This design was run with modified .lib files in place of the original ASAP7 PDK's. Gate delays, capacitances and power were changed (see the excerpt below), so these are not the results of the original ASAP7. The PDK's .lef, .gds and wire RC files are unchanged.

$ cat config.mk
export PLATFORM = asap7
export DESIGN_NAME = gpreg_wr_arb_flat
export DESIGN_NICKNAME = d
export VERILOG_FILES = /design/src/rtl/gpreg_pkg.sv /design/src/rtl/gpreg_wr_arb_if.sv /design/src/rtl/gpreg_wr_arb_rr_arb2.sv /design/src/rtl/gpreg_wr_arb.sv /design/src/flat_wrapper.sv
export SDC_FILE = /design/constraint.sdc
export NUM_CORES = 1
export LEC_CHECK = 0
export ABC_AREA = 1
export ABC_CLOCK_PERIOD_IN_PS = 390
export BUFFER_PORTS_ARGS = -buffer_cell BUFx2_ASAP7_75t_R
export CORE_MARGIN = 2
export CORE_UTILIZATION = 51
export CORNER = TC
export CTS_BUF_LIST = BUFx8_ASAP7_75t_R
export CTS_CLUSTER_DIAMETER = 30
export DETAILED_ROUTE_END_ITERATION = 7
export GPL_TIMING_DRIVEN = 1
export PLACE_DENSITY = 0.84
export SLEW_MARGIN = 20
export SYNTH_ARGS = -nofsm -noshare
export SYNTH_HDL_FRONTEND = slang
export SYNTH_SLANG_ARGS = --single-unit
export TC_NLDM_LIB_FILES = /design/modified/asap7sc7p5t_AO_RVT_TT_nldm_211120.lib /design/modified/asap7sc7p5t_INVBUF_RVT_TT_nldm_220122.lib /design/modified/asap7sc7p5t_OA_RVT_TT_nldm_211120.lib /design/modified/asap7sc7p5t_SIMPLE_RVT_TT_nldm_211120.lib /design/modified/asap7sc7p5t_SEQ_RVT_TT_nldm_220123.lib
export TNS_END_PERCENT = 50
$ cat constraint.sdc
# times in ps, capacitances in fF
create_clock -name clk -period 390 [get_ports clk]
set_input_delay 78 -clock clk [delete_from_list [all_inputs] [get_ports clk]]
set_output_delay 78 -clock clk [all_outputs]
set_load 0.5 [all_outputs]
$ cat src/rtl/gpreg_pkg.sv
// Shared types and default widths for the GP-register write arbiter.
// Holds the INIT/RUN state encoding used by gpreg_wr_arb.
package gpreg_pkg;

  typedef enum logic {
    INIT = 1'b0,
    RUN  = 1'b1
  } state_t;

  localparam int AW_DEF = 5;
  localparam int DW_DEF = 8;

endpackage

$ cat src/rtl/gpreg_wr_arb_if.sv
// Requester and register-file port bundle for gpreg_wr_arb.
// master = requester/register-file side, slave = arbiter side.
interface gpreg_wr_arb_if
  import gpreg_pkg::*;
#(
  parameter int AW = AW_DEF,
  parameter int DW = DW_DEF
);

  logic          req0;
  logic          req1;
  logic [AW-1:0] addr0;
  logic [AW-1:0] addr1;
  logic [DW-1:0] data0;
  logic [DW-1:0] data1;
  logic          gnt0;
  logic          gnt1;
  logic          rf_we;
  logic [AW-1:0] rf_waddr;
  logic [DW-1:0] rf_wdata;
  logic          busy;

  modport master (
    output req0, req1,
    output addr0, addr1,
    output data0, data1,
    input  gnt0, gnt1,
    input  rf_we, rf_waddr, rf_wdata,
    input  busy
  );

  modport slave (
    input  req0, req1,
    input  addr0, addr1,
    input  data0, data1,
    output gnt0, gnt1,
    output rf_we, rf_waddr, rf_wdata,
    output busy
  );

endinterface

$ cat src/rtl/gpreg_wr_arb_rr_arb2.sv
// Two-input round-robin pick; last=1 means requester 1 won most recently.
// Purely combinational, one-hot or zero grant.
module rr_arb2 (
  input  logic [1:0] req,
  input  logic       last,
  output logic [1:0] gnt
);

  assign gnt[0] = req[0] & (~req[1] | last);
  assign gnt[1] = req[1] & (~req[0] | ~last);

endmodule

$ cat src/rtl/gpreg_wr_arb.sv
// Two-requester write arbiter in front of a GP register file.
// Define GPREG_ARB_INIT_EN to add a reset-time zero-fill sweep.
module gpreg_wr_arb
  import gpreg_pkg::*;
#(
  parameter int NREG = 32,
  parameter int AW   = AW_DEF,
  parameter int DW   = DW_DEF
) (
  input logic           clk,
  input logic           reset,
  gpreg_wr_arb_if.slave bus
);

  logic          run;
  logic [1:0]    req;
  logic [1:0]    gnt;
  logic          last;
  logic          we_q;
  logic [AW-1:0] waddr_q;
  logic [DW-1:0] wdata_q;

`ifdef GPREG_ARB_INIT_EN
  state_t        state;
  logic [AW-1:0] count;

  assign run = (state == RUN);
`else
  assign run = 1'b1;
`endif

  // Requests are masked during the sweep so they stay pending.
  assign req = {bus.req1, bus.req0} & {2{run}};

  rr_arb2 u_rr (
    .req  (req),
    .last (last),
    .gnt  (gnt)
  );

  always_ff @(posedge clk or negedge reset) begin
    if (!reset) begin
      we_q    <= 1'b0;
      waddr_q <= '0;
      wdata_q <= '0;
      last    <= 1'b1;
`ifdef GPREG_ARB_INIT_EN
      state   <= INIT;
      count   <= '0;
`endif
    end else begin
`ifdef GPREG_ARB_INIT_EN
      if (state == INIT) begin
        we_q    <= 1'b1;
        waddr_q <= count;
        wdata_q <= '0;
        if (count == AW'(NREG - 1)) begin
          state <= RUN;
          count <= '0;
        end else begin
          count <= count + 1'b1;
        end
      end else begin
`else
      begin
`endif
        if (|gnt) begin
          we_q    <= 1'b1;
          waddr_q <= gnt[1] ? bus.addr1 : bus.addr0;
          wdata_q <= gnt[1] ? bus.data1 : bus.data0;
          last    <= gnt[1];
        end else begin
          we_q    <= 1'b0;
        end
      end
    end
  end

  assign bus.gnt0     = gnt[0];
  assign bus.gnt1     = gnt[1];
  assign bus.rf_we    = we_q;
  assign bus.rf_waddr = waddr_q;
  assign bus.rf_wdata = wdata_q;
  assign bus.busy     = ~run;

endmodule
$ cat src/flat_wrapper.sv
// flat-port wrapper written by rule: the top's interface ports become plain ports
module gpreg_wr_arb_flat import gpreg_pkg::*;
#(
  parameter int NREG = 32,
  parameter int AW   = AW_DEF,
  parameter int DW   = DW_DEF
)
  (clk, reset, bus_req0, bus_req1, bus_addr0, bus_addr1, bus_data0, bus_data1, bus_gnt0, bus_gnt1, bus_rf_we, bus_rf_waddr, bus_rf_wdata, bus_busy);
  gpreg_wr_arb_if #(.AW(AW), .DW(DW)) bus_i ();
  input logic clk;
  input logic reset;
  input wire logic [$bits(bus_i.req0)-1:0] bus_req0;
  input wire logic [$bits(bus_i.req1)-1:0] bus_req1;
  input wire logic [$bits(bus_i.addr0)-1:0] bus_addr0;
  input wire logic [$bits(bus_i.addr1)-1:0] bus_addr1;
  input wire logic [$bits(bus_i.data0)-1:0] bus_data0;
  input wire logic [$bits(bus_i.data1)-1:0] bus_data1;
  output wire logic [$bits(bus_i.gnt0)-1:0] bus_gnt0;
  output wire logic [$bits(bus_i.gnt1)-1:0] bus_gnt1;
  output wire logic [$bits(bus_i.rf_we)-1:0] bus_rf_we;
  output wire logic [$bits(bus_i.rf_waddr)-1:0] bus_rf_waddr;
  output wire logic [$bits(bus_i.rf_wdata)-1:0] bus_rf_wdata;
  output wire logic [$bits(bus_i.busy)-1:0] bus_busy;
  assign bus_i.req0 = bus_req0;
  assign bus_i.req1 = bus_req1;
  assign bus_i.addr0 = bus_addr0;
  assign bus_i.addr1 = bus_addr1;
  assign bus_i.data0 = bus_data0;
  assign bus_i.data1 = bus_data1;
  assign bus_gnt0 = bus_i.gnt0;
  assign bus_gnt1 = bus_i.gnt1;
  assign bus_rf_we = bus_i.rf_we;
  assign bus_rf_waddr = bus_i.rf_waddr;
  assign bus_rf_wdata = bus_i.rf_wdata;
  assign bus_busy = bus_i.busy;
  gpreg_wr_arb #(.NREG(NREG), .AW(AW), .DW(DW)) u_core (.clk(clk), .reset(reset), .bus(bus_i));
endmodule
$ cat asap7_excerpts/config.mk
# Some lines of asap7/config.mk
# The design's config.mk overrides what is set with ?=.
export DONT_USE_CELLS          = *x1p*_ASAP7* *xp*_ASAP7*
export DONT_USE_CELLS          += SDF* ICG*
export PLACE_DENSITY ?= 0.60
export MIN_ROUTING_LAYER       ?= M2
export MIN_CLK_ROUTING_LAYER   ?= M4
export MAX_ROUTING_LAYER       ?= M7
$ cat asap7_excerpts/tech.lef
# Some lines of asap7/lef/asap7_tech_1x_201209.lef
LAYER M2
  TYPE ROUTING ;
  DIRECTION HORIZONTAL ;
  WIDTH 0.018 ;
  PITCH 0.045 0.036 ;
END M2
LAYER M3
  TYPE ROUTING ;
  DIRECTION VERTICAL ;
  PITCH 0.036 ;
  WIDTH 0.018 ;
END M3
LAYER M4
  TYPE ROUTING ;
  DIRECTION HORIZONTAL ;
  PITCH 0.048 ;
  WIDTH 0.024 ;
END M4
LAYER M5
  TYPE ROUTING ;
  DIRECTION VERTICAL ;
  PITCH 0.048 ;
  WIDTH 0.024 ;
END M5
LAYER M6
  TYPE ROUTING ;
  DIRECTION HORIZONTAL ;
  PITCH 0.064 ;
  WIDTH 0.032 ;
END M6
LAYER M7
  TYPE ROUTING ;
  DIRECTION VERTICAL ;
  PITCH 0.064 ;
  WIDTH 0.032 ;
  TYPE ROUTING ;
  DIRECTION VERTICAL ;
END M7
# Some lines of asap7/lef/asap7sc7p5t_28_R_1x_220121a.lef
SITE asap7sc7p5t
  CLASS CORE ;
  SIZE 0.054 BY 0.270 ;
END asap7sc7p5t
$ cat asap7_excerpts/setRC.tcl
# Some lines of asap7/setRC.tcl
# Resistance in kohm and capacitance in fF, per um of wire. Final timing uses extracted values instead.
set_layer_rc -layer M2 -resistance 4.62311E-02 -capacitance 1.84542E-01
set_layer_rc -layer M3 -resistance 3.63251E-02 -capacitance 1.53955E-01
set_layer_rc -layer M4 -resistance 2.03083E-02 -capacitance 1.89434E-01
set_layer_rc -layer M5 -resistance 1.93005E-02 -capacitance 1.71593E-01
set_layer_rc -layer M6 -resistance 1.18619E-02 -capacitance 1.76146E-01
set_layer_rc -layer M7 -resistance 1.25311E-02 -capacitance 1.47030E-01
set_wire_rc -signal -resistance 3.23151E-02 -capacitance 1.73323E-01
set_wire_rc -clock -resistance 5.13971E-02 -capacitance 1.44549E-01
$ cat asap7_excerpts/modified/cells.lib
/* Modified .lib (not the original ASAP7 values) */
/* An excerpt, not the whole library; the values are the modified ones that the flow read. Cells:
   for some kinds of gate, the type with the most instances after synthesis of the first run. It
   also covers part of the worst setup path after synthesis of the first run. Some of that path's
   arcs have their delay table, with only the index points near the path's slews and loads. The
   other tables are samples, cut to their first index points. All files have the units and
   conditions of the first. Everything else is left out. */
/* /design/modified/asap7sc7p5t_AO_RVT_TT_nldm_211120.lib (modified) */
library (asap7sc7p5t_AO_RVT_TT_nldm_211120) {
  delay_model : table_lookup;
  capacitive_load_unit (1,ff);
  leakage_power_unit : "1pW";
  time_unit : "1ps";
  voltage_unit : "1V";
  nom_voltage : 0.7;
  lu_table_template (delay_template_7x7_x1) {
    variable_1 : input_net_transition;
    variable_2 : total_output_net_capacitance;
  }
  power_lut_template (power_template_7x7_x1) {
    variable_1 : input_transition_time;
    variable_2 : total_output_net_capacitance;
  }
  cell (AOI21x1_ASAP7_75t_R) {
    area : 0.11664;
    leakage_power () {
      value : 285.658;
    }
    pin (Y) {
      direction : output;
      function : "(!A1 * !B) + (!A2 * !B)";
      max_capacitance : 23.04;
      timing () {
        related_pin : "A1";
        timing_sense : negative_unate;
        timing_type : combinational;
        cell_rise (delay_template_7x7_x1) {
          index_1 ("5, 10, 20");
          index_2 ("0.36, 0.72, 1.44");
          values ( \
            "6.08575, 7.22387, 9.41073", \
            "7.01468, 8.142, 10.3419", \
            "8.4007, 9.75779, 12.2025" \
          );
        }
      }
      internal_power () {
        related_pin : "B";
        when : "(!A1 * !A2)";
        rise_power (power_template_7x7_x1) {
          index_1 ("5, 10");
          index_2 ("0.36, 0.72");
          values ( \
            "0.225755, 0.229268", \
            "0.220642, 0.225011" \
          );
        }
      }
    }
    pin (A1) {
      direction : input;
      capacitance : 1.11252;
    }
    pin (A2) {
      direction : input;
      capacitance : 0.963289;
    }
    pin (B) {
      direction : input;
      capacitance : 1.13437;
    }
  }
}
/* /design/modified/asap7sc7p5t_INVBUF_RVT_TT_nldm_220122.lib (modified) */
library (asap7sc7p5t_INVBUF_RVT_TT_nldm_211120) {
  lu_table_template (delay_template_7x7_x1) {
    variable_1 : input_net_transition;
    variable_2 : total_output_net_capacitance;
  }
  cell (BUFx6f_ASAP7_75t_R) {
    area : 0.1458;
    leakage_power () {
      value : 646.65;
    }
    pin (Y) {
      direction : output;
      function : "A";
      max_capacitance : 184.32;
      timing () {
        related_pin : "A";
        timing_sense : positive_unate;
        timing_type : combinational;
        cell_rise (delay_template_7x7_x1) {
          index_1 ("20, 40, 80, 160");
          index_2 ("2.88, 5.76, 11.52, 23.04");
          values ( \
            "23.0788, 25.8947, 30.8565, 40.1457", \
            "28.9111, 31.8131, 36.8295, 46.1652", \
            "36.8635, 39.9018, 45.0055, 54.3532", \
            "47.2977, 50.6631, 56.0266, 65.4055" \
          );
        }
        cell_fall (delay_template_7x7_x1) {
          index_1 ("5, 10");
          index_2 ("5.76, 11.52");
          values ( \
            "21.182, 25.581", \
            "23.3254, 27.7332" \
          );
        }
      }
    }
    pin (A) {
      direction : input;
      capacitance : 1.14273;
    }
  }
  cell (INVx1_ASAP7_75t_R) {
    area : 0.04374;
    leakage_power () {
      value : 95.667;
    }
    pin (Y) {
      direction : output;
      function : "!A";
      max_capacitance : 46.08;
      timing () {
        related_pin : "A";
        timing_sense : negative_unate;
        timing_type : combinational;
        cell_rise (delay_template_7x7_x1) {
          index_1 ("5, 10");
          index_2 ("0.72, 1.44, 2.88");
          values ( \
            "9.60094, 13.6793, 21.6499", \
            "12.0921, 16.1461, 24.0649" \
          );
        }
      }
    }
    pin (A) {
      direction : input;
      capacitance : 0.681921;
    }
  }
}
/* /design/modified/asap7sc7p5t_OA_RVT_TT_nldm_211120.lib (modified) */
library (asap7sc7p5t_OA_RVT_TT_nldm_211120) {
  lu_table_template (delay_template_7x7_x1) {
    variable_1 : input_net_transition;
    variable_2 : total_output_net_capacitance;
  }
  power_lut_template (power_template_7x7_x1) {
    variable_1 : input_transition_time;
    variable_2 : total_output_net_capacitance;
  }
  cell (OAI21x1_ASAP7_75t_R) {
    area : 0.11664;
    leakage_power () {
      value : 257.756;
    }
    pin (Y) {
      direction : output;
      function : "(!A1 * !A2) + (!B)";
      max_capacitance : 46.08;
      timing () {
        related_pin : "A1";
        timing_sense : negative_unate;
        timing_type : combinational;
        cell_rise (delay_template_7x7_x1) {
          index_1 ("5, 10, 20");
          index_2 ("0.72, 1.44");
          values ( \
            "12.2946, 15.6859", \
            "14.0998, 17.5251", \
            "17.8443, 21.4474" \
          );
        }
      }
      internal_power () {
        related_pin : "B";
        when : "(!A1 * A2)";
        rise_power (power_template_7x7_x1) {
          index_1 ("5, 10");
          index_2 ("0.72, 1.44, 2.88");
          values ( \
            "0.350216, 0.353978, 0.360022", \
            "0.340015, 0.346828, 0.349304" \
          );
        }
      }
    }
    pin (A1) {
      direction : input;
      capacitance : 1.25701;
    }
    pin (A2) {
      direction : input;
      capacitance : 1.07632;
    }
    pin (B) {
      direction : input;
      capacitance : 1.41328;
    }
  }
}
/* /design/modified/asap7sc7p5t_SIMPLE_RVT_TT_nldm_211120.lib (modified) */
library (asap7sc7p5t_SIMPLE_RVT_TT_nldm_211120) {
  lu_table_template (delay_template_7x7_x1) {
    variable_1 : input_net_transition;
    variable_2 : total_output_net_capacitance;
  }
  cell (AND2x2_ASAP7_75t_R) {
    area : 0.08748;
    leakage_power () {
      value : 302.568;
    }
    pin (Y) {
      direction : output;
      function : "(A * B)";
      max_capacitance : 92.16;
      timing () {
        related_pin : "B";
        timing_sense : positive_unate;
        timing_type : combinational;
        cell_rise (delay_template_7x7_x1) {
          index_1 ("20, 40");
          index_2 ("1.44, 2.88");
          values ( \
            "21.6811, 24.902", \
            "26.267, 29.5667" \
          );
        }
      }
    }
    pin (A) {
      direction : input;
      capacitance : 0.478493;
    }
    pin (B) {
      direction : input;
      capacitance : 0.521059;
    }
  }
  cell (NAND2x1_ASAP7_75t_R) {
    area : 0.08748;
    leakage_power () {
      value : 192.507;
    }
    pin (Y) {
      direction : output;
      function : "(!A) + (!B)";
      max_capacitance : 46.08;
      timing () {
        related_pin : "B";
        timing_sense : negative_unate;
        timing_type : combinational;
        cell_rise (delay_template_7x7_x1) {
          index_1 ("10, 20");
          index_2 ("1.44, 2.88, 5.76");
          values ( \
            "12.7735, 18.471, 29.6744", \
            "16.2765, 21.972, 33.1259" \
          );
        }
      }
    }
    pin (A) {
      direction : input;
      capacitance : 1.11891;
    }
    pin (B) {
      direction : input;
      capacitance : 1.11907;
    }
  }
  cell (NOR2x1_ASAP7_75t_R) {
    area : 0.08748;
    leakage_power () {
      value : 126.377;
    }
    pin (Y) {
      direction : output;
      function : "(!A * !B)";
      max_capacitance : 46.08;
      timing () {
        related_pin : "A";
        timing_sense : negative_unate;
        timing_type : combinational;
        cell_rise (delay_template_7x7_x1) {
          index_1 ("5, 10, 20");
          index_2 ("0.72, 1.44");
          values ( \
            "7.02708, 9.15136", \
            "8.16553, 10.3066", \
            "9.97305, 12.3555" \
          );
        }
      }
    }
    pin (A) {
      direction : input;
      capacitance : 1.05143;
    }
    pin (B) {
      direction : input;
      capacitance : 1.06804;
    }
  }
  cell (TIEHIx1_ASAP7_75t_R) {
    area : 0.04374;
    leakage_power () {
      value : 1.21003;
    }
    pin (H) {
      direction : output;
      function : "1";
    }
  }
}
/* /design/modified/asap7sc7p5t_SEQ_RVT_TT_nldm_220123.lib (modified) */
library (asap7sc7p5t_SEQ_RVT_TT_nldm_220123) {
  lu_table_template (delay_template_7x7) {
    variable_1 : input_net_transition;
    variable_2 : total_output_net_capacitance;
  }
  power_lut_template (passive_power_template_7x1) {
    variable_1 : input_transition_time;
  }
  cell (DFFASRHQNx1_ASAP7_75t_R) {
    area : 0.37908;
    leakage_power () {
      value : 533.827;
    }
    pin (QN) {
      direction : output;
      function : "IQN";
      max_capacitance : 46.08;
      timing () {
        related_pin : "CLK";
        timing_sense : non_unate;
        timing_type : rising_edge;
        cell_rise (delay_template_7x7) {
          index_1 ("5, 10");
          index_2 ("0.72, 1.44");
          values ( \
            "59.4918, 65.5082", \
            "61.4924, 67.5069" \
          );
        }
      }
    }
    pin (CLK) {
      direction : input;
      capacitance : 0.481415;
      internal_power () {
        when : "(!D * !RESETN * !SETN * !QN)";
        rise_power (passive_power_template_7x1) {
          index_1 ("5, 10, 20");
          values ( \
            "0.218951, 0.216569, 0.212567" \
          );
        }
      }
    }
    pin (D) {
      direction : input;
      capacitance : 0.584146;
    }
    pin (RESETN) {
      direction : input;
      capacitance : 0.769382;
    }
    pin (SETN) {
      direction : input;
      capacitance : 1.12263;
    }
    ff (IQN,IQNN) {
      clear : "!SETN";
      clocked_on : "CLK";
      next_state : "!D";
      preset : "!RESETN";
    }
  }
}
The following results are with the modified .lib, not the original.
The excerpt's cells in the synthesized netlist of the first run
- instances and area (library cell ; number ; total area (µm²)):
    INVx1 ; 16 ; 0.700
    DFFASRHQNx1 ; 15 ; 5.686
    AOI21x1 ; 14 ; 1.633
    AND2x2 ; 14 ; 1.225
    NAND2x1 ; 14 ; 1.225
    OAI21x1 ; 13 ; 1.516
    NOR2x1 ; 13 ; 1.137
    BUFx6f ; 4 ; 0.583
    TIEHIx1 ; 1 ; 0.044
    other types (6) ; 8 ; 0.831
    total ; 112 ; 14.580

Cell delays on the worst setup path before layout of the first run
No wires, ideal clock.
- path type: input to output
- input arrival: 78.0 ps
- arc by arc (library cell ; pins ; transitions ; slew at the input (ps) ; fanout ; load (fF) ; arc delay (ps) ; output arrival (ps)):
    BUFx6f ; A -> Y ; fall -> fall ; 0.0 ; 7 ; 6.09 ; 19.3 ; 97.3
    NAND2x1 ; B -> Y ; fall -> rise ; 13.6 ; 5 ; 4.99 ; 27.9 ; 125.2
    BUFx6f ; A -> Y ; rise -> rise ; 51.8 ; 10 ; 9.19 ; 37.2 ; 162.4
    AND2x2 ; B -> Y ; rise -> rise ; 22.1 ; 1 ; 0.50 ; 20.1 ; 182.5
- arrival time: 182.5 ps
- required time: 312.0 ps
- path slack: 129.5 ps

The following results are with the modified .lib, not the original.
==> impl_metrics.tcl, run 1 <==
set metrics [dict create \
    ant_nets 0 \
    post-route-period-util 0.703 \
    area_growth_pct 32.1 \
    grtUsageTotal 0.0497 \
    critPathCaptureType "primary output" \
    synth_area_leaders "DFFASRHQNx1 (39%), AOI21x1 (11%), OAI21x1 (10%)" \
    dpl.cell_count 203 \
    tns_ps 0 \
    drv_cap 0 \
    path_delay_family "flip-flops" \
    drt_iter0_markers 31 \
    multi_input_area_um2 6.97 \
    start_kind "flop" \
    clockRootBuffer "BUFx8" \
    ios 47 \
    worst_ep_required_time_ps 312 \
    final_core_util 0.709 \
    fmax_mhz 3650 \
    hold_path_class "in2async" \
    critPathBufInv 2 \
    power_leakage_uw 0.0225 \
    grt_setup_unrepaired "no" \
    drive_gt1_frac 0.391 \
    core_area_um2 27.1 \
    ir_worst_vdd_uv 3630 \
    io_buffers 45 \
    power_density_nw_per_um2 5810 \
    cts_buffer_depth 2 \
    drc 0 \
    dieArea_um2 87.3 \
    syn_inst 112 \
    ys_seq_area_frac 0.390 \
    ys_types 15 \
    wl_per_cell_um 1.66 \
    syn_area_um2 14.6 \
    cts_buffers 3 \
    routabilityCongestion 0.479 \
    cts_tree "done" \
    worstPathArrival_ps 196 \
    ys_warn_count 1 \
    holdWs_ps 32.1 \
    yosysTopAreaCell "DFFASRHQNx1" \
    antennaDiodeCount 0 \
    syn_avg_cell_area_um2 0.130 \
    viasPerCell 5.41 \
    synth_top_area_share 0.390 \
    dp_hpwl_um 287 \
    cts_sinks 15 \
    wl_um 343 \
    grt_max_degree 17 \
    status "finished, final reports clean" \
    num_rows 19 \
    htreeDepth 1 \
    relSlewSlack 0.606 \
    cp_cell_sequence "INVx1, AOI21x1, BUFx2" \
    slowest_delay_ps 75 \
    ctsResizeCount 0 \
    first_pass_iters 2 \
    grt_overflow 0 \
    vias 1120 \
    nets 200 \
    cp_slowest_cell "DFFASRHQNx1" \
    cts_setup_buffers 0 \
    period_minus_slack_ps 274 \
    fp.dieH_um 9.35 \
    start_util 0.537 \
    holdBufCountCts 0 \
    finalPower_uw 112 \
    clk_latency_ps 51 \
    drv_slew 0 \
    crit_type "reg2out" \
    register_area_um2 5.69 \
    grt_pass1_wl_um 547 \
    num-fill-cells 161 \
    final_hold_viol_count 0 \
    skew_ps 1.28 \
    clk_pin_slew_ps 16 \
    setup_viol 0 \
    die_w_um 9.35 \
    finalNonFillerCells 207 \
    ys_seq_elements 15 \
    worst_pin_slew_ps 126 \
    cp_max_fo 2 \
    grt_pass1_vias 1095 \
]
## worst register-to-register path, delay by kind of cell (launching register included)
family / cells / stage delay (ps)
AO/OA/AOI/OAI: 2 / 31
buffers and inverters: 2 / 77
AND/OR/NAND/NOR: 1 / 21
flip-flops: 1 / 73
## metal layers
metal  routed length (um)  GRT usage
M7                      0          0
M6                      0          0
M5                     31     0.0262
M4                     33     0.0236
M3                    173      0.102
M2                    104     0.0911
## synth_stat cells
cell / count
DFFASRHQNx1: 15
NOR2x1: 13
TIEHIx1: 1
NOR2x2: 1
BUFx6f: 4
BUFx12f: 1
OAI21x1: 13
NAND2x1: 14
AO21x1: 1
AOI21x1: 14
INVx1: 16
INVx3: 1
BUFx2: 3
TIELOx1: 1
AND2x2: 14
## kinds of logic after synthesis
kind of cell,count (synthesis),synth area share
AO/OA/AOI/OAI,28,0.222
buffers and inverters,25,0.126
flip-flops,15,0.390
other,2,0.00600
AND/OR/NAND/NOR,42,0.256
## sequential cells by signal, indices dropped and copies added (netlist names)
signal,flops
u_core.bus.rf_wdata,8
u_core.last,1
u_core.bus.rf_we,1
u_core.bus.rf_waddr,5
## layout make-up
| cell class | count | area share |
|---|---|---|
| well taps | 38 | 0.0575 |
| flip-flops and latches | 15 | 0.295 |
| repair buffers | 47 | 0.179 |
| inverters | 17 | 0.0401 |
| tie cells | 16 | 0.0363 |
| multi-input cells | 70 | 0.362 |
| clock inverters | 1 | 0.00227 |
| clock buffers | 3 | 0.0273 |
## power by group
| group | internal, uW | leakage (uW) | switching [uW] |
|---|---|---|---|
| Clock | 20.9 | 0.00118 | 16.0 |
| Sequential | 35.4 | 0.00491 | 1.77 |
| Combinational | 15.5 | 0.0165 | 22.5 |
## placed cells by master (no fill, tap or decap), drive strengths merged
master	n
NAND2	14
BUF	50
INV	18
AND2	14
AO21	1
NOR2	14
AOI21	14
DFFASRHQN	15
TIELO	1
TIEHI	15
OAI21	13
## metrics by stage
stage,area [um2],setup slack [ps]
global placement,18.7,113
finish,19.3,116
CTS,19.3,114
detailed placement,18.7,111
floorplan,15.2,130
global route,19.3,109
## final timing paths
path                       depth (start not counted)                               start                                 end  slack, ps
min reg2reg                                        3  u_core.bus.rf_waddr[4]$_DFFE_PN0P_  u_core.bus.rf_waddr[4]$_DFFE_PN0P_         89
min in group clk                                   3                        bus_data0[7]  u_core.bus.rf_wdata[7]$_DFFE_PN0P_         48
min                                                1                               reset  u_core.bus.rf_waddr[3]$_DFFE_PN0P_         32
max in group asynchronous                          1                               reset             u_core.last$_DFFE_PN1P_        308
max reg2reg                                        5             u_core.last$_DFFE_PN1P_  u_core.bus.rf_wdata[1]$_DFFE_PN0P_        168
max                                                3             u_core.last$_DFFE_PN1P_                            bus_gnt1        116
No activity file was read; power rests on OpenSTA's default activity.
==> inputs of run 2 (changes only) <==
--- a/config.mk
+++ b/config.mk
@@ -6,16 +6,16 @@
 export NUM_CORES = 1
 export LEC_CHECK = 0
 export ABC_AREA = 1
-export ABC_CLOCK_PERIOD_IN_PS = 390
+export ABC_CLOCK_PERIOD_IN_PS = 240
 export BUFFER_PORTS_ARGS = -buffer_cell BUFx2_ASAP7_75t_R
 export CORE_MARGIN = 2
-export CORE_UTILIZATION = 51
+export CORE_UTILIZATION = 46
 export CORNER = TC
 export CTS_BUF_LIST = BUFx8_ASAP7_75t_R
 export CTS_CLUSTER_DIAMETER = 30
 export DETAILED_ROUTE_END_ITERATION = 7
 export GPL_TIMING_DRIVEN = 1
-export PLACE_DENSITY = 0.84
+export PLACE_DENSITY = 0.8
 export SLEW_MARGIN = 20
 export SYNTH_ARGS = -nofsm -noshare
 export SYNTH_HDL_FRONTEND = slang
==> constraint.sdc (replaced) <==
# times in ps, capacitances in fF
create_clock -name clk -period 240 [get_ports clk]
set_input_delay 48 -clock clk [delete_from_list [all_inputs] [get_ports clk]]
set_output_delay 48 -clock clk [all_outputs]
set_load 0.5 [all_outputs]
The following results are with the modified .lib, not the original.
==> impl_metrics.tcl, run 2 (synthesis results as in run 1) <==
set metrics [dict create \
    status "finished with violations" \
    violations "negative setup slack" \
    final_core_util 0.666 \
    nets 206 \
    holdBufCountCts 0 \
    grt_max_degree 16 \
    dp_hpwl_um 293 \
    switching_share 0.355 \
    dp_slack_ps 14.5 \
    seq_power_share 0.326 \
    antennaDiodeCount 0 \
    start_kind "flop" \
    setup_ws_ps -2.32 \
    grt_overflow 0 \
    grt_pass1_wl_um 551 \
    cts_tree "done" \
    num_rows 20 \
    grt_pass1_vias 1107 \
    intPower_uw 119 \
    power_density_nw_per_um2 9260 \
    drt_iter0_markers 34 \
    grt_setup_unrepaired "yes" \
    cts_buffers 3 \
    top_layer "M5" \
    core_area_um2 30.0 \
    fmax_mhz 4130 \
    p_comb_frac 0.351 \
    post-route-period-util 1.01 \
    fp.dieH_um 9.63 \
    drc 0 \
    crit_type "reg2out" \
    clockRootBuffer "BUFx8" \
    largest_register_ffs 8 \
    ant_nets 0 \
    ir_worst_vdd_uv 5290 \
    hold_path_class "in2async" \
    pwr-share-clk 0.322 \
    clk_pin_slew_ps 16 \
    io_buffers 45 \
    dieArea_um2 92.7 \
    wl_m2_um 100 \
    wl_um 343 \
    holdWs_ps 0.193 \
    clk_latency_ps 51 \
    vias 1122 \
    critPathCaptureType "primary output" \
    first_pass_iters 2 \
    relSlewSlack 0.602 \
    drv_slew 0 \
    mostFrequentLayoutCell "BUFx2" \
    cts_sinks 15 \
    final_hold_viol_count 0 \
    setup_viol 1 \
    area_growth_pct 37.2 \
    die_w_um 9.63 \
    drive_gt1_frac 0.423 \
    cp_max_fo 2 \
    drv_cap 0 \
    worst_ep_required_time_ps 192 \
    wl_per_cell_um 1.60 \
    m4WireLength_um 35 \
    wl_m3_um 164 \
    netSwitchingPower_uw 65.8 \
    viasPerCell 5.22 \
    skew_ps 1.09 \
    grtUsageTotal 0.0474 \
    routabilityCongestion 0.496 \
    power_leakage_uw 0.0241 \
    cts_buffer_depth 2 \
    htreeDepth 1 \
    ios 47 \
    start_util 0.485 \
    worst_pin_slew_ps 127 \
    worstPathArrival_ps 194 \
    period_minus_slack_ps 242 \
    final_cell_mix "BUFx2 (44), INVx1 (15), DFFASRHQNx1 (15), TIEHIx1 (15)" \
]
run 2: final timing paths:
kind	startpoint	to	slack, ps	depth (start not counted)
setup / recovery	u_core.last$_DFFE_PN1P_	bus_gnt0	-2	3
hold / removal	reset	u_core.bus.rf_waddr[0]$_DFFE_PN0P_	0.2	1
setup reg to reg	u_core.last$_DFFE_PN1P_	u_core.bus.rf_wdata[2]$_DFFE_PN0P_	21	6
hold reg to reg	u_core.bus.rf_waddr[4]$_DFFE_PN0P_	u_core.bus.rf_waddr[4]$_DFFE_PN0P_	88	3
max in group asynchronous	reset	u_core.last$_DFFE_PN1P_	191	1
min in group clk	bus_addr0[0]	u_core.bus.rf_waddr[0]$_DFFE_PN0P_	18	3
run 2: layout make-up:
| class | instances | area [um2] |
|---|---|---|
| Timing Repair Buffer | 53 | 4.11 |
| Inverter | 17 | 0.787 |
| Clock inverter | 1 | 0.0583 |
| Tie cell | 16 | 0.700 |
| Clock buffer | 3 | 0.525 |
| Fill cell | 177 | 10.0 |
| Multi-Input combinational cell | 70 | 6.97 |
| Sequential cell | 15 | 5.69 |
| Tap cell | 40 | 1.17 |
run 2: metrics by stage:
stage	instances	TNS, ps	power, uW	area [um2]
6_report	215	-2.32	185	20.0
5_1_grt	215	-11.5	194	20.0
4_1_cts	214	-3.58	186	19.9
3_5_place_dp	209	0	126	19.2
3_3_place_gp	209	0	125	19.2
2_1_floorplan	126	0	106	15.2
run 2: worst max-delay path: stages, from the launching register on:
cell,delay (ps)
DFFASRHQNx1,79
NAND2x1,25
AND2x2,20
BUFx3,19
run 2: power groups by stage:
| stage | sequential, uW | combinational (uW) | clock (uW) |
|---|---|---|---|
| floorplan | 61.1 | 45.0 | 0 |
| global placement | 61.3 | 63.8 | 0 |
| detailed placement | 61.5 | 64.8 | 0 |
| CTS | 60.5 | 65.7 | 60.2 |
| global route | 60.8 | 69.5 | 63.3 |
| finish | 60.4 | 65.1 | 59.7 |
run 2: what timing repair did:
item                                    4_1_cts  5_1_grt
hold endpoints to repair                      0        0
setup buffers                                 1        1
resized for setup                             2        0
pin swaps                                     3        1
endpoints found under the setup margin        2        2
run 2: layer usage:
metal / GRT usage / vias to the layer above
M1: - / 446
M4: 0.0206 / 37
M3: 0.0961 / 80
M7: 0 / -
M5: 0.0322 / 0
M2: 0.0841 / 559
M6: 0 / 0
==> inputs of run 3 (changes only) <==
--- a/config.mk
+++ b/config.mk
@@ -16,7 +16,8 @@
 export DETAILED_ROUTE_END_ITERATION = 7
 export GPL_TIMING_DRIVEN = 1
 export PLACE_DENSITY = 0.8
-export SLEW_MARGIN = 20
+export RECOVER_POWER = 100
+export SLEW_MARGIN = 10
 export SYNTH_ARGS = -nofsm -noshare
 export SYNTH_HDL_FRONTEND = slang
 export SYNTH_SLANG_ARGS = --single-unit
The following results are with the modified .lib, not the original.
==> impl_metrics.tcl, run 3 (synthesis results as in run 1) <==
set metrics [dict create \
    path_delay_family "flip-flops" \
    io_buffers 45 \
    finalPower_uw 185 \
    final_cell_mix "BUFx2 (46), INVx1 (15), DFFASRHQNx1 (15), TIEHIx1 (15)" \
    detailed_place.area_um2 19.2 \
    crit_type "reg2out" \
    dp_hpwl_um 293 \
    status "finished with violations" \
    tns_ps -2.32 \
    drc 0 \
    grt_pass1_wl_um 551 \
    routabilityCongestion 0.496 \
    grt_setup_unrepaired "yes" \
    fin_area_um2 20.0 \
    grt_pass1_vias 1107 \
    relSlewSlack 0.602 \
    start_kind "flop" \
    cp_max_fo 2 \
    mostFrequentLayoutCell "BUFx2" \
    clockRootBuffer "BUFx8" \
    slowest_delay_ps 79 \
    cp_slowest_cell "DFFASRHQNx1" \
    power_leakage_uw 0.0240 \
    viasPerCell 5.22 \
    drive_gt1_frac 0.423 \
    fp.dieH_um 9.63 \
    ios 47 \
    hold_path_class "in2async" \
    drv_cap 0 \
    fmax_mhz 4130 \
    holdWs_ps 0.193 \
    power_density_nw_per_um2 9260 \
    grtUsageTotal 0.0474 \
    nets 206 \
    clk_pin_slew_ps 16 \
    worstPathArrival_ps 194 \
    grt_overflow 0 \
    largest_register_ffs 8 \
    dieArea_um2 92.7 \
    ir_worst_vdd_uv 5290 \
    cts_buffer_depth 2 \
    dp_slack_ps 14.5 \
    setup_ws_ps -2.32 \
    cts_tree "done" \
    cp_num_cells 3 \
    cts_sinks 15 \
    final_hold_viol_count 0 \
    post-route-period-util 1.01 \
    antennaDiodeCount 0 \
    cp_cell_sequence "NAND2x1, AND2x2, BUFx3" \
    area_growth_pct 37.0 \
    first_pass_iters 2 \
    period_minus_slack_ps 242 \
    start_util 0.485 \
    setup_viol 1 \
    worst_ep_required_time_ps 192 \
    holdBufCountCts 0 \
    drv_slew 0 \
    worst_pin_slew_ps 127 \
    grt_max_degree 16 \
    critPathCaptureType "primary output" \
    violations "negative setup slack" \
    die_w_um 9.63 \
    htreeDepth 1 \
    ant_nets 0 \
    wl_um 343 \
    cts_buffers 3 \
    skew_ps 1.09 \
    wl_per_cell_um 1.60 \
    vias 1122 \
    clk_latency_ps 51 \
    core_area_um2 30.0 \
    reg2reg_depth 6 \
    critPathBufInv 1 \
    num_rows 20 \
    drt_iter0_markers 34 \
]
-- run 3: cell count changes in the layout (fill, tap and decap cells not counted) --
cell / change
BUFx2: +2
BUFx3: -2
-- run 3: stage by stage --
step / std cells / utilization
after global placement: 209 / 0.640
after floorplan: 126 / -
after global routing: 215 / 0.665
final: 215 / 0.665
after CTS: 214 / 0.663
after detailed placement: 209 / 0.640
-- run 3: per-layer routing --
| metal | vias to the layer above | global-route usage | routed length (um) | part of all wire |
|---|---|---|---|---|
| M4 | 37 | 0.0206 | 35 | 0.10 |
| M5 | 0 | 0.0322 | 42 | 0.12 |
| M2 | 559 | 0.0841 | 100 | 0.29 |
| M3 | 80 | 0.0961 | 164 | 0.48 |
| M7 | - | 0 | 0 | 0 |
| M1 | 446 | - | - | - |
| M6 | 0 | 0 | 0 | 0 |
-- run 3: what timing repair did --
item | in CTS | in global routing
setup buffers | 1 | 1
endpoints found under the setup margin | 2 | 2
cloned | 0 | 0
gates resized for setup | 2 | 0
pin swaps | 3 | 1
-- run 3: cell type report --
cell class / count / area [um2]
inverters: 17 / 0.787
multi-input cells: 70 / 6.97
flip-flops and latches: 15 / 5.69
fillers: 179 / 10.1
clock buffers: 3 / 0.525
repair buffers: 53 / 4.08
clock inverters: 1 / 0.0583
tie cells: 16 / 0.700
well taps: 40 / 1.17
-- run 3: path summary, 6_finish.rpt --
check / from / end / slack [ps]
setup / recovery: u_core.last$_DFFE_PN1P_ / bus_gnt0 / -2
hold / removal: reset / u_core.bus.rf_waddr[0]$_DFFE_PN0P_ / 0.2
setup reg to reg: u_core.last$_DFFE_PN1P_ / u_core.bus.rf_wdata[2]$_DFFE_PN0P_ / 13
hold reg to reg: u_core.bus.rf_waddr[4]$_DFFE_PN0P_ / u_core.bus.rf_waddr[4]$_DFFE_PN0P_ / 88
max in group asynchronous: reset / u_core.last$_DFFE_PN1P_ / 191
min in group clk: bus_addr0[0] / u_core.bus.rf_waddr[0]$_DFFE_PN0P_ / 18
-- run 3: worst reg2reg max path, stage delays in order, from the launching register on --
cell and delay (ps):
DFFASRHQNx1 77, INVx2 20, AOI21x1 13, BUFx2 37
BUFx6f 33, NOR2x1 11, OAI21x1 15
-- run 3: where the power goes --
| group | leakage, uW | total, uW | internal [uW] | switching, uW |
|---|---|---|---|---|
| logic | 0.0178 | 64.8 | 27.5 | 37.3 |
| registers | 0.00491 | 60.4 | 57.5 | 2.93 |
| clock network | 0.00123 | 59.7 | 34.2 | 25.6 |
